$ cat src/rtl/rival_car_spawner.sv
// Rival car spawner: turns LFSR bytes into lane-legal, gap-paced spawn requests
// offered to the sprite manager over a valid/ready handshake.
module rival_car_spawner #(
    parameter logic [4:0]  INITIAL_DELAY = 5'd8,
    parameter logic [4:0]  MIN_GAP       = 5'd4,
    parameter int unsigned MAX_REJECT    = 15,
    parameter logic [9:0]  LANE0_X       = 10'd200,
    parameter logic [9:0]  LANE_PITCH    = 10'd80
) (
    input  logic       clk,
    input  logic       rst,
    input  logic       enable,
    input  logic       frame_tick,
    input  logic [7:0] rand_in,
    output logic       spawn_valid,
    input  logic       spawn_ready,
    output logic [1:0] spawn_lane,
    output logic [9:0] spawn_x,
    output logic [7:0] spawn_count
);

    localparam int REJ_W = (MAX_REJECT < 2) ? 1 : $clog2(MAX_REJECT + 1);

    typedef enum logic [1:0] {
        IDLE     = 2'd0,
        WAIT_GAP = 2'd1,
        SAMPLE   = 2'd2,
        OFFER    = 2'd3
    } state_t;

    state_t           state;
    state_t           next_state;
    logic             has_last;
    logic [1:0]       last_lane;
    logic [4:0]       gap_cnt;
    logic [4:0]       next_gap;
    logic [REJ_W-1:0] rej_cnt;

    logic [1:0] cand;
    logic       reject;
    logic       at_limit;
    logic [1:0] pick_lane;
    logic [4:0] pick_gap;
    logic       take;
    logic       handshake;
    logic       unused_rand;

    assign unused_rand = ^rand_in[3:2];

    function automatic logic [9:0] lane_x(input logic [1:0] lane);
        case (lane)
            2'd0:    lane_x = LANE0_X;
            2'd1:    lane_x = LANE0_X + LANE_PITCH;
            default: lane_x = LANE0_X + LANE_PITCH + LANE_PITCH;
        endcase
    endfunction

    // State register
    always_ff @(posedge clk) begin
        if (rst) begin
            state <= IDLE;
        end else begin
            state <= next_state;
        end
    end

    // Next-state logic; dropping enable aborts from any state
    always_comb begin
        next_state = state;
        if (!enable) begin
            next_state = IDLE;
        end else begin
            case (state)
                IDLE:     next_state = WAIT_GAP;
                WAIT_GAP: next_state = (gap_cnt == 5'd0) ? SAMPLE : WAIT_GAP;
                SAMPLE:   next_state = take ? OFFER : SAMPLE;
                OFFER:    next_state = handshake ? WAIT_GAP : OFFER;
                default:  next_state = IDLE;
            endcase
        end
    end

    // Sample decode: rejection test, forced lane after too many rejects
    always_comb begin
        cand      = rand_in[1:0];
        reject    = (cand == 2'd3) || (has_last && (cand == last_lane));
        at_limit  = (rej_cnt == REJ_W'(MAX_REJECT));
        pick_lane = 2'd0;
        if (!reject) begin
            pick_lane = cand;
        end else if (has_last) begin
            case (last_lane)
                2'd0:    pick_lane = 2'd1;
                2'd1:    pick_lane = 2'd2;
                default: pick_lane = 2'd0;
            endcase
        end else begin
            pick_lane = 2'd0;
        end
        pick_gap  = MIN_GAP + {1'b0, rand_in[7:4]};
        take      = (state == SAMPLE) && (!reject || at_limit);
        handshake = (state == OFFER) && enable && spawn_valid && spawn_ready;
    end

    // Datapath and registered outputs
    always_ff @(posedge clk) begin
        if (rst) begin
            spawn_valid <= 1'b0;
            spawn_lane  <= 2'd0;
            spawn_x     <= 10'd0;
            spawn_count <= 8'd0;
            has_last    <= 1'b0;
            last_lane   <= 2'd0;
            gap_cnt     <= 5'd0;
            next_gap    <= 5'd0;
            rej_cnt     <= '0;
        end else if (!enable) begin
            spawn_valid <= 1'b0;
            rej_cnt     <= '0;
        end else begin
            case (state)
                IDLE: gap_cnt <= INITIAL_DELAY;
                WAIT_GAP: begin
                    if (frame_tick && (gap_cnt != 5'd0)) begin
                        gap_cnt <= gap_cnt - 5'd1;
                    end
                end
                SAMPLE: begin
                    if (take) begin
                        spawn_lane  <= pick_lane;
                        spawn_x     <= lane_x(pick_lane);
                        next_gap    <= pick_gap;
                        rej_cnt     <= '0;
                        spawn_valid <= 1'b1;
                    end else begin
                        rej_cnt <= rej_cnt + REJ_W'(1);
                    end
                end
                OFFER: begin
                    if (handshake) begin
                        last_lane   <= spawn_lane;
                        has_last    <= 1'b1;
                        gap_cnt     <= next_gap;
                        spawn_valid <= 1'b0;
                        if (spawn_count != 8'd255) begin
                            spawn_count <= spawn_count + 8'd1;
                        end
                    end
                end
                default: spawn_valid <= 1'b0;
            endcase
        end
    end

endmodule

$ cat config.mk
export PLATFORM = ihp-sg13g2
export DESIGN_NAME = rival_car_spawner
export DESIGN_NICKNAME = d
export VERILOG_FILES = /design/src/rtl/rival_car_spawner.sv
export SDC_FILE = /design/constraint.sdc
export NUM_CORES = 1
export LEC_CHECK = 0
export ABC_CLOCK_PERIOD_IN_PS = 1700
export BUFFER_PORTS_ARGS = -buffer_cell sg13g2_buf_2
export CORE_UTILIZATION = 56
export DETAILED_ROUTE_END_ITERATION = 8
export PLACE_DENSITY = 0.83
export SYNTH_ARGS = -nofsm -noshare
export SYNTH_HDL_FRONTEND = slang
export SYNTH_SLANG_ARGS = --single-unit
$ cat constraint.sdc
create_clock -name clk -period 1.7 [get_ports clk]
set_clock_uncertainty 0.2 [all_clocks]
set_input_delay 0.085 -clock clk [delete_from_list [all_inputs] [get_ports clk]]
set_output_delay 0.085 -clock clk [all_outputs]
set_load 0.01 [all_outputs]
* Yosys cells after proc, flatten, opt, wreduce, memory -nomap -nowiden
Cells that the tools add are included.
** Operators by class
- Muxes and demuxes :: 15
- Bitwise logic cells :: 1
- Equality and inequality tests :: 12
- Reductions and logical operators :: 22
- $add $sub $neg :: 4
** Operators with widths (count)
- case mux 9 bit (2 select lines) :: 1
- case mux 5 bit (3 select lines) :: 1
- 2-to-1 mux 5 bit :: 2
- AND reduction 3 bit :: 3
- adder 8 x 1 -> 8 bit, second input constant :: 1
- 2-to-1 mux 2 bit :: 4
- != test 8 bit, second input constant :: 1
- case mux 2 bit (4 select lines) :: 1
- AND reduction 4 bit :: 2
- == test 2 x 1 -> 1 bit, second input constant :: 3
- == test 2 bit, second input constant :: 3
- logical AND 1 bit :: 6
- logical NOT 2 bit :: 3
- != test 2 bit, second input constant :: 3
- adder 3 x 4 -> 5 bit, first input constant :: 1
- logical NOT 5 bit :: 1
- nonzero test 5 bit :: 1
- subtractor 5 x 1 -> 5 bit, second input constant :: 1
- adder 4 x 1 -> 4 bit, second input constant :: 1
- == test 4 bit, second input constant :: 1
- 2-to-1 mux 4 bit :: 1
- case mux 2 bit (2 select lines) :: 1
- 2-to-1 mux 1 bit :: 3
- nonzero test 3 bit :: 1
- other kinds (7) :: 8
** Storage, ports and cells
- Bits in registers :: 40

* Longest topological paths before layout
Gate-level depths: netlist (run 1).
- Depth after elaboration :: 8
- Gate-level depth with buffers :: 9

* Worst setup path before layout (run 1)
Ideal clock, no wire load.
- Path kind :: register -> register
- From :: register state[0]
- To :: register next_gap[0]
- Arrival :: 0.984 ns
- Slack :: 0.394 ns
- Buffers on the path :: 3
- Required time :: 1.378 ns
- Stages on the path, launching flop included :: 9
- Cell sequence :: dfrbpq_1 > buf_16 > nand2b_2 > buf_8 > nor2_1 > a221oi_1 > buf_4 > mux2_1 > nor2b_1
** On the way
- Cells in the longest elaborated chain, start to end :: 3
** RTL lines
- start, declared :: line 31 : state_t state;
- start signal, assigned :: line 63 : state <= next_state;
- == test 2 bit * :: line 101, 121
- logical AND 1 bit :: line 101 : take = (state == SAMPLE) && (!reject || at_limit);
- AND reduction 3 bit (no line) *
- end signal, assigned :: line 132 : next_gap <= pick_gap;
- end, declared :: line 36 : logic [4:0] next_gap;
Mark *: on every way between the ends. The rest lies on a longest branch, timed or not.
A chain may end at the register's enable or synchronous reset.

* Worst setup path after layout (run 1)
- From :: input rand_in[0]
- To :: register spawn_x[8]
** On the way
- Cells in the longest elaborated chain, start to end :: 7
- Elaborated cells between the ends (all ways) :: 12
** RTL lines
- start, declared :: line 14 : input logic [7:0] rand_in,
- parallel branches: the longest is 7 deep, another holds case mux 9 bit (2 select lines)
- end signal, assigned :: line 131 : spawn_x <= lane_x(pick_lane);
- end, declared :: line 18 : output logic [9:0] spawn_x,
Several ways; the timed one is not identified.

==> impl_metrics.tcl, run 1 <==
set metrics [dict create \
    ant_nets 0 \
    fmax_ghz 0.639 \
    rsz0062_at_grt "false" \
    nNetsFinal 322 \
    grt-busiest-layer "Metal2" \
    r2r_start "has_last$_SDFFE_PP0P_" \
    fin_cells 313 \
    finalHoldViolations 0 \
    syn_avg_cell_area_um2 15.5 \
    cts_tree "built" \
    grt_pass1_wl_um 9790 \
    setup_tns_ns 0 \
    rrSetupSlack_ns 0.15 \
    synth_top_area_share_pct 47.2 \
    grt_pass1_vias 1730 \
    first_pass_iters 4 \
    r2r_cells 7 \
    ys_types 36 \
    die_h_um 114 \
    dp_hpwl_um 4500 \
    fin_total_pwr_mw 1.60 \
    path_class "input pin to flop" \
    clock-sinks 34 \
    num_vias 1697 \
    crit_required_ns 1.58 \
    internal_power_mw 1.34 \
    hold_depth 4 \
    max-vdd-ir-drop_v 0.00449 \
    use_metal3_pct 10.4 \
    syn_inst 228 \
    crit_fanout 8 \
    cts_buffer_depth 2 \
    drv_fanout 0 \
    hold_class "input pin to flop" \
    root_buffer "buf_4" \
    power_leakage_nw 129 \
    r2r-end "spawn_x[8]$_SDFFE_PP0P_" \
    vias_per_cell 5.42 \
    clk_pin_slew_ns 0.04 \
    antenna_found_initial 0 \
    clkLatencyLatePin_ns 0.22 \
    setup_viol 0 \
    seq_power_share_pct 68.9 \
    maxSlewHeadroom_pct 86.3 \
    layout-drive-gt1-share_pct 15.0 \
    gr-total-overflow 0 \
    start_util_pct 59.4 \
    syn_area_um2 3530 \
    die_x_um 114 \
    gp_congestion 0.490 \
    ios 34 \
    tightest_slew_ns 0.344 \
    track_usage_pct 6.81 \
    switching_share_pct 16.0 \
    finalWirelength_um 5980 \
    power_frac_clock_pct 24.7 \
    worst_setup_path_end_kind "flop" \
    cts_setup_buffers 0 \
    power_density_nw_per_um2 374 \
    core_area_um2 5950 \
    startpoint "rand_in[0]" \
    portBuffers 27 \
    period_share_pct 92.1 \
    combPwrFrac_pct 6.4 \
    grt_max_degree 9 \
    ys_warn_count 1 \
    drcViolationCount 0 \
    slew_viol_final 0 \
    rows 20 \
    place_inst 288 \
    dieArea_um2 13100 \
    seq_area_frac_synth_pct 47.2 \
    worstHoldStart "spawn_ready" \
    ys_ff_latch 34 \
    taps 0 \
    cts_buffers 9 \
    p_sw_mw 0.254 \
    drtIter0Drc 95 \
    use_metal2_pct 17.7 \
    min_to "gap_cnt[4]$_SDFFE_PP0P_" \
    diodes 0 \
    use_metal4_pct 0 \
    drv_cap 0 \
    wl_per_cell_um 19.1 \
    start_kind "input pin" \
    status "finished, final reports clean" \
    htree_levels 3 \
    synth_area_leaders "dfrbpq_1 47%, a21oi_1 4.9%, o21ai_1 4.4%, nand2_1 4.3%, nor2_1 4.1%" \
    yosys.area.top_type "dfrbpq_1" \
    worstPathArrival_ns 1.45 \
    period_needed_ns 1.57 \
    area_growth_pct 20.8 \
]
## per-stage QoR
| step | hold WS [ns] | setup slack, ns | utilization [%] | cell area, um^2 |
|---|---|---|---|---|
| floorplan | 0.0285 | 0.394 | - | 3790 |
| global placement | 0.0790 | 0.223 | 66.2 | 3940 |
| detailed placement | 0.0895 | 0.179 | 66.2 | 3940 |
| CTS | 0.00868 | 0.164 | 71.7 | 4270 |
| global route | 0.0445 | 0.0472 | 71.7 | 4270 |
| finish | 0.0134 | 0.135 | 71.7 | 4270 |
## synth_stat cells
cell / n
nand4_1: 4
a21o_1: 2
a22oi_1: 2
xor2_1: 2
inv_1: 16
nand2_1: 21
buf_8: 2
nor3_2: 3
and3_1: 2
mux2_1: 3
and2_1: 4
a21oi_1: 19
nand3_1: 6
nor2_2: 1
nor2b_2: 1
or4_1: 1
nand2b_1: 7
nand2b_2: 1
nor3_1: 14
buf_4: 1
tiehi: 1
buf_1: 10
nor2_1: 20
o21ai_1: 17
and4_1: 2
nand2_2: 1
tielo: 1
nand3b_1: 3
buf_16: 1
nor4_1: 4
a221oi_1: 5
or3_1: 1
nor2b_1: 9
xnor2_1: 4
or2_2: 3
dfrbpq_1: 34
## registers in the layout, indices dropped and copies added, names as in the netlist
register,flops
spawn_count,8
spawn_x,6
gap_cnt,5
next_gap,5
rej_cnt,4
last_lane,2
state,2
has_last,1
spawn_valid,1
## power by group through the flow
stage | Combinational [mW] | Sequential [mW] | Clock [mW]
after CTS | 0.0998 | 1.10 | 0.404
after floorplan | 0.0676 | 1.11 | 0
after detailed placement | 0.0854 | 1.11 | 0
after global routing | 0.115 | 1.10 | 0.436
final | 0.102 | 1.10 | 0.394
after global placement | 0.0842 | 1.11 | 0
## layout make-up
type	count	area (um^2)
repair buffers	48	490
clock inverters	6	32.7
flip-flops and latches	34	1670
multi-input cells	162	1590
fillers	264	1680
inverters	16	87.1
clock buffers	9	131
tie cells	38	276
## worst max-delay path by stage
| stage | slack, ns | endpoint |
|---|---|---|
| floorplan | 0.39 | next_gap[0]$_SDFFE_PP0P_ |
| global placement | 0.22 | spawn_x[8]$_SDFFE_PP0P_ |
| detailed placement | 0.18 | spawn_x[8]$_SDFFE_PP0P_ |
| CTS | 0.16 | spawn_x[8]$_SDFFE_PP0P_ |
| global route | 0.05 | spawn_x[8]$_SDFFE_PP0P_ |
| finish | 0.13 | spawn_x[8]$_SDFFE_PP0P_ |
## cells in the final DEF (no fill, tap or decap), types with 2 or more instances in the layout
cell,count
tiehi,34
nor2b_1,9
nand4_1,4
a21o_1,2
xnor2_1,4
a221oi_1,5
and4_1,2
nor4_1,4
or2_2,3
nor3_2,3
nand2_1,21
nand2b_1,7
dlygate4sd3_1,10
inv_1,22
and2_1,4
a22oi_1,2
tielo,4
nand3_1,6
mux2_1,3
dfrbpq_1,34
o21ai_1,17
nor3_1,14
buf_2,28
and3_1,2
nand3b_1,3
a21oi_1,19
nor2_1,20
buf_1,10
xor2_1,2
buf_4,9
## per-layer routing
layer,wire (um),part of all wire (%)
Metal5,0,0
Metal3,2640,44
Metal4,152,2.5
Metal2,3190,53
## cell families after synthesis
logic type                after synthesis  synth area share (%)
and+or+nand+nor                       108                  28.2
AOI/OAI and AO/OA                      45                  12.6
DFF                                    34                  47.2
buffers and inverters                  30                  7.55
xor gates and xnor gates                6                  2.47
muxes                                   3                  1.54
other                                   2                 0.411
## worst max-delay path: stages
cell and delay, ns:
dlygate4sd3_1 0.36, buf_2 0.12, and2_1 0.12, a221oi_1 0.05, a221oi_1 0.18, buf_2 0.16, buf_1 0.15, nor2_1 0.08
a221oi_1 0.13
## what timing repair did
action | CTS | global route
gates resized for setup | 0 | 0
hold endpoints to repair | 15 | 0
hold buffers | 10 | 0
No activity file was read; power rests on OpenSTA's default activity.
==> run 2: changes to the inputs <==
- CORE_MARGIN: unset -> 20
- CORE_UTILIZATION: 56 -> 58
- CTS_BUF_LIST: unset -> sg13g2_buf_8
- PLACE_DENSITY: 0.83 -> 0.85
==> impl_metrics.tcl, run 2 (synthesis results as in run 1) <==
set metrics [dict create \
    slowest_delay_ns 0.23 \
    period_needed_ns 1.49 \
    path_depth 6 \
    startpoint "has_last$_SDFFE_PP0P_" \
    ios 34 \
    wl_metal4_um 225 \
    largest_reg_flops 8 \
    r2r_start "has_last$_SDFFE_PP0P_" \
    gr-total-overflow 0 \
    cts_tree "built" \
    cts_resized 0 \
    final_cell_mix "34 x dfrbpq_1, 34 x tiehi, 27 x buf_2, 22 x inv_1, 21 x nand2_1" \
    worst_setup_path_end_kind "flop" \
    portBuffers 27 \
    hold_class "input pin to flop" \
    die_h_um 118 \
    diodes 0 \
    fin_cells 307 \
    top_layer_used "Metal4" \
    rrSetupSlack_ns 0.21 \
    dieArea_um2 13900 \
    ant_nets 0 \
    htree_levels 3 \
    area_growth_pct 20.5 \
    hold_depth 4 \
    cts_buffer_depth 2 \
    start_util_pct 63.3 \
    num_vias 1708 \
    crit_required_ns 1.55 \
    r2r-end "next_gap[1]$_SDFFE_PP0P_" \
    setup_tns_ns 0 \
    cts_buffers 9 \
    tightest_slew_ns 0.331 \
    nNetsFinal 316 \
    reg.largest.list "spawn_count (8), spawn_x (6)" \
    drv_cap 0 \
    timing.hold.ws_ns 0.0286 \
    grt_pass1_wl_um 10000 \
    path_buf_inv 1 \
    rows 19 \
    dr_wl_metal3_um 2760 \
    first_pass_iters 4 \
    stdcell_area_um2 4260 \
    postCtsHoldBufs 5 \
    track_usage_pct 6.53 \
    cpMaxStageDelayCell "dfrbpq_1" \
    crit_path_end "next_gap[1]$_SDFFE_PP0P_" \
    worstPathArrival_ns 1.34 \
    wl_metal2_um 3240 \
    power_density_nw_per_um2 429 \
    cts_setup_buffers 0 \
    gp_congestion 0.516 \
    power_leakage_nw 106 \
    crit_family "compound AO/OA/AOI/OAI gates" \
    fmax_ghz 0.671 \
    top_register "spawn_count" \
    max-vdd-ir-drop_v 0.00446 \
    r2r_cells 6 \
    drcViolationCount 0 \
    grt_pass1_vias 1679 \
    die_x_um 118 \
    period_share_pct 87.7 \
    path_class "flop to flop" \
    finalHoldViolations 0 \
    drv_fanout 0 \
    clkLatencyLatePin_ns 0.17 \
    wl_per_cell_um 20.3 \
    dp_hpwl_um 4560 \
    clock-sinks 34 \
    crit_fanout 8 \
    path_cells "nor2b_1, a221oi_1, a221oi_1, buf_1, mux2_1, nor2b_1" \
    layout-drive-gt1-share_pct 15.0 \
    status "finished, final reports clean" \
    maxSlewHeadroom_pct 86.8 \
    place_area_um2 3930 \
    core_area_um2 5580 \
    slew_viol_final 0 \
    grt_max_degree 9 \
    rsz0062_at_grt "false" \
    setup_viol 0 \
    clk_pin_slew_ns 0.03 \
    place_inst 287 \
    drtIter0Drc 80 \
    taps 0 \
    finalWirelength_um 6220 \
    vias_per_cell 5.56 \
    start_kind "flop" \
    root_buffer "buf_8" \
    antenna_found_initial 0 \
]
[run 2: changes by cell type in the layout (fill, tap and decap cells not counted)]
cell / change
buf_4: -9
buf_2: -1
dlygate4sd3_1: -5
buf_8: +9
[run 2: worst min-delay path by stage]
stage,from,endpoint
5_1_grt,enable,gap_cnt[0]$_SDFFE_PP0P_
2_1_floorplan,rand_in[6],next_gap[2]$_SDFFE_PP0P_
3_5_place_dp,rej_cnt[3]$_SDFFE_PP0P_,rej_cnt[3]$_SDFFE_PP0P_
4_1_cts,enable,gap_cnt[0]$_SDFFE_PP0P_
6_report,enable,gap_cnt[0]$_SDFFE_PP0P_
3_3_place_gp,rej_cnt[3]$_SDFFE_PP0P_,rej_cnt[3]$_SDFFE_PP0P_
[run 2: cell type report]
type	count	area, um^2
sequential	34	1670
multi-input combinational	162	1590
fill	255	1330
timing repair buffer	42	399
tie	38	276
clock buffer	9	212
inverter	16	87.1
clock inverter	6	32.7
[run 2: where the power goes]
| group | internal (mW) | switching [mW] | total, mW |
|---|---|---|---|
| Clock | 0.398 | 0.228 | 0.627 |
| Sequential | 1.10 | 0.00672 | 1.10 |
| Combinational | 0.0375 | 0.0587 | 0.0962 |
[run 2: worst register-to-register path, delay by kind of cell, from the launching register on]
kind / cells / stage delay, ns
AOI/OAI and AO/OA: 2 / 0.32
DFF: 1 / 0.23
buffers and inverters: 1 / 0.21
muxes: 1 / 0.20
and+or+nand+nor: 2 / 0.22
[run 2: per-stage QoR]
stage / power, mW / utilization (%) / worst slack, ns
global placement: 1.19 / 70.4 / 0.222
finish: 1.83 / 76.3 / 0.210
CTS: 1.84 / 76.3 / 0.208
floorplan: 1.18 / - / 0.394
global route: 1.88 / 76.3 / 0.0971
detailed placement: 1.20 / 70.4 / 0.212
[run 2: metal layers]
metal,up-vias,global-route usage [%]
Metal1,923,-
Metal2,743,17.0
Metal3,42,9.99
Metal4,0,0
Metal5,-,0
==> run 3: changes to the inputs <==
--- a/config.mk
+++ b/config.mk
@@ -7,9 +7,9 @@
 export LEC_CHECK = 0
-export ABC_CLOCK_PERIOD_IN_PS = 1700
+export ABC_CLOCK_PERIOD_IN_PS = 1870
 export BUFFER_PORTS_ARGS = -buffer_cell sg13g2_buf_2
 export CORE_MARGIN = 20
-export CORE_UTILIZATION = 58
+export CORE_UTILIZATION = 60
 export CTS_BUF_LIST = sg13g2_buf_8
 export DETAILED_ROUTE_END_ITERATION = 8
-export PLACE_DENSITY = 0.85
+export PLACE_DENSITY = 0.88
 export SYNTH_ARGS = -nofsm -noshare
==> constraint.sdc (replaced) <==
create_clock -name clk -period 1.87 [get_ports clk]
set_clock_uncertainty 0.2 [all_clocks]
set_input_delay 0.2805 -clock clk [delete_from_list [all_inputs] [get_ports clk]]
set_output_delay 0.2805 -clock clk [all_outputs]
set_load 0.01 [all_outputs]
==> impl_metrics.tcl, run 3 (synthesis results as in run 1) <==
set metrics [dict create \
    cts_tree "built" \
    p_sw_mw 0.268 \
    path_class "flop to flop" \
    startpoint "has_last$_SDFFE_PP0P_" \
    setup_viol 0 \
    vias_per_cell 5.63 \
    area_growth_pct 18.4 \
    internal_power_mw 1.39 \
    largest_reg_flops 8 \
    ios 34 \
    htree_levels 3 \
    antenna_found_initial 0 \
    wl_per_cell_um 19.9 \
    grt_pass1_vias 1771 \
    gp_congestion 0.519 \
    crit_fanout 8 \
    crit_required_ns 1.72 \
    rrSetupSlack_ns 0.37 \
    drtIter0Drc 83 \
    dieArea_um2 13600 \
    die_h_um 117 \
    slew_viol_final 0 \
    first_pass_iters 4 \
    drcViolationCount 0 \
    root_buffer "buf_8" \
    track_usage_pct 6.49 \
    portBuffers 27 \
    cts_buffers 9 \
    wl_metal4_um 203 \
    stdcell_area_um2 4180 \
    finalHoldViolations 0 \
    worstHoldStart "rej_cnt[3]$_SDFFE_PP0P_" \
    cts_setup_buffers 0 \
    status "finished, final reports clean" \
    clkLatencyLatePin_ns 0.17 \
    taps 0 \
    period_needed_ns 1.50 \
    switching_share_pct 16.2 \
    final_cell_mix "34 x dfrbpq_1, 34 x tiehi, 27 x buf_2, 22 x inv_1, 21 x nand2_1" \
    gr-total-overflow 0 \
    setup_tns_ns 0 \
    grt_pass1_wl_um 10200 \
    r2r_cells 6 \
    cts_resized 0 \
    wl_metal2_um 3130 \
    hold_depth 2 \
    seq_power_share_pct 60.5 \
    hold_class "flop to flop" \
    layout-drive-gt1-share_pct 15.2 \
    place_area_um2 3940 \
    power_frac_clock_pct 34.6 \
    dp_hpwl_um 4630 \
    cts_buffer_depth 2 \
    clk_pin_slew_ns 0.03 \
    start_kind "flop" \
    rsz0062_at_grt "false" \
    maxSlewHeadroom_pct 87.1 \
    core_area_um2 5480 \
    combPwrFrac_pct 4.9 \
    worstPathArrival_ns 1.35 \
    ant_nets 0 \
    power_leakage_nw 104 \
    reg.largest.list "spawn_count (8), spawn_x (6)" \
    die_x_um 117 \
    grt_max_degree 9 \
    drv_fanout 0 \
    dr_wl_metal3_um 2710 \
    worst_setup_path_end_kind "flop" \
    postCtsHoldBufs 0 \
    tightest_slew_ns 0.323 \
    nNetsFinal 312 \
    power_density_nw_per_um2 396 \
    finalWirelength_um 6040 \
    start_util_pct 64.4 \
    clock-sinks 34 \
    min_to "rej_cnt[3]$_SDFFE_PP0P_" \
    fmax_ghz 0.665 \
    r2r-end "next_gap[1]$_SDFFE_PP0P_" \
    diodes 0 \
    period_share_pct 80.5 \
    top_register "spawn_count" \
    r2r_start "has_last$_SDFFE_PP0P_" \
    num_vias 1706 \
    rows 19 \
    max-vdd-ir-drop_v 0.00351 \
    drv_cap 0 \
]
[run 3: changes by cell type in the layout (fill, tap and decap cells not counted)]
cell | previous run | this run
dlygate4sd3_1 | 5 | 0
buf_1 | 10 | 11
[run 3: final cells by class]
type / count / area (um^2)
flip-flops and latches: 34 / 1670
multi-input cells: 162 / 1590
fillers: 247 / 1300
repair buffers: 38 / 325
tie cells: 38 / 276
clock buffers: 9 / 212
inverters: 16 / 87.1
clock inverters: 6 / 32.7
[run 3: how the worst max path moves through the flow]
stage / end / slack, ns / cells after the start
2_1_floorplan: next_gap[0]$_SDFFE_PP0P_ / 0.56 / 8
3_3_place_gp: next_gap[0]$_SDFFE_PP0P_ / 0.32 / 7
3_5_place_dp: next_gap[1]$_SDFFE_PP0P_ / 0.30 / 7
4_1_cts: next_gap[1]$_SDFFE_PP0P_ / 0.37 / 6
5_1_grt: spawn_x[5]$_SDFFE_PP0P_ / 0.22 / 7
6_report: next_gap[1]$_SDFFE_PP0P_ / 0.37 / 6
[run 3: through the flow]
stage | worst slack, ns | hold slack [ns] | utilization (%) | total power [mW] | cells
final | 0.365 | 0.0919 | 76.3 | 1.66 | 303
after global routing | 0.217 | 0.116 | 76.3 | 1.71 | 303
after CTS | 0.370 | 0.0899 | 76.3 | 1.66 | 303
after detailed placement | 0.304 | 0.0847 | 71.9 | 1.09 | 288
after global placement | 0.320 | 0.0751 | 71.9 | 1.09 | 288
after floorplan | 0.564 | 0.0631 | - | 1.07 | 264
[run 3: power groups by stage]
stage / registers, mW / clock network, mW / logic, mW
after global routing: 1.00 / 0.616 / 0.0916
after global placement: 1.01 / 0 / 0.0764
final: 1.00 / 0.573 / 0.0811
after CTS: 1.00 / 0.585 / 0.0783
after detailed placement: 1.01 / 0 / 0.0776
after floorplan: 1.01 / 0 / 0.0614
[run 3: worst max-delay path, cell delays in order (launching register included)]
cell	delay, ns
dfrbpq_1	0.23
nor2b_1	0.15
a221oi_1	0.11
a221oi_1	0.21
buf_1	0.22
mux2_1	0.20
nor2b_1	0.07
[run 3: per-layer routing]
layer	up-vias	global-route usage, %	part of all wire [%]
Metal5	-	0	0
Metal4	0	0.208	3.4
Metal3	43	10.1	45
Metal2	753	16.6	52
Metal1	910	-	-
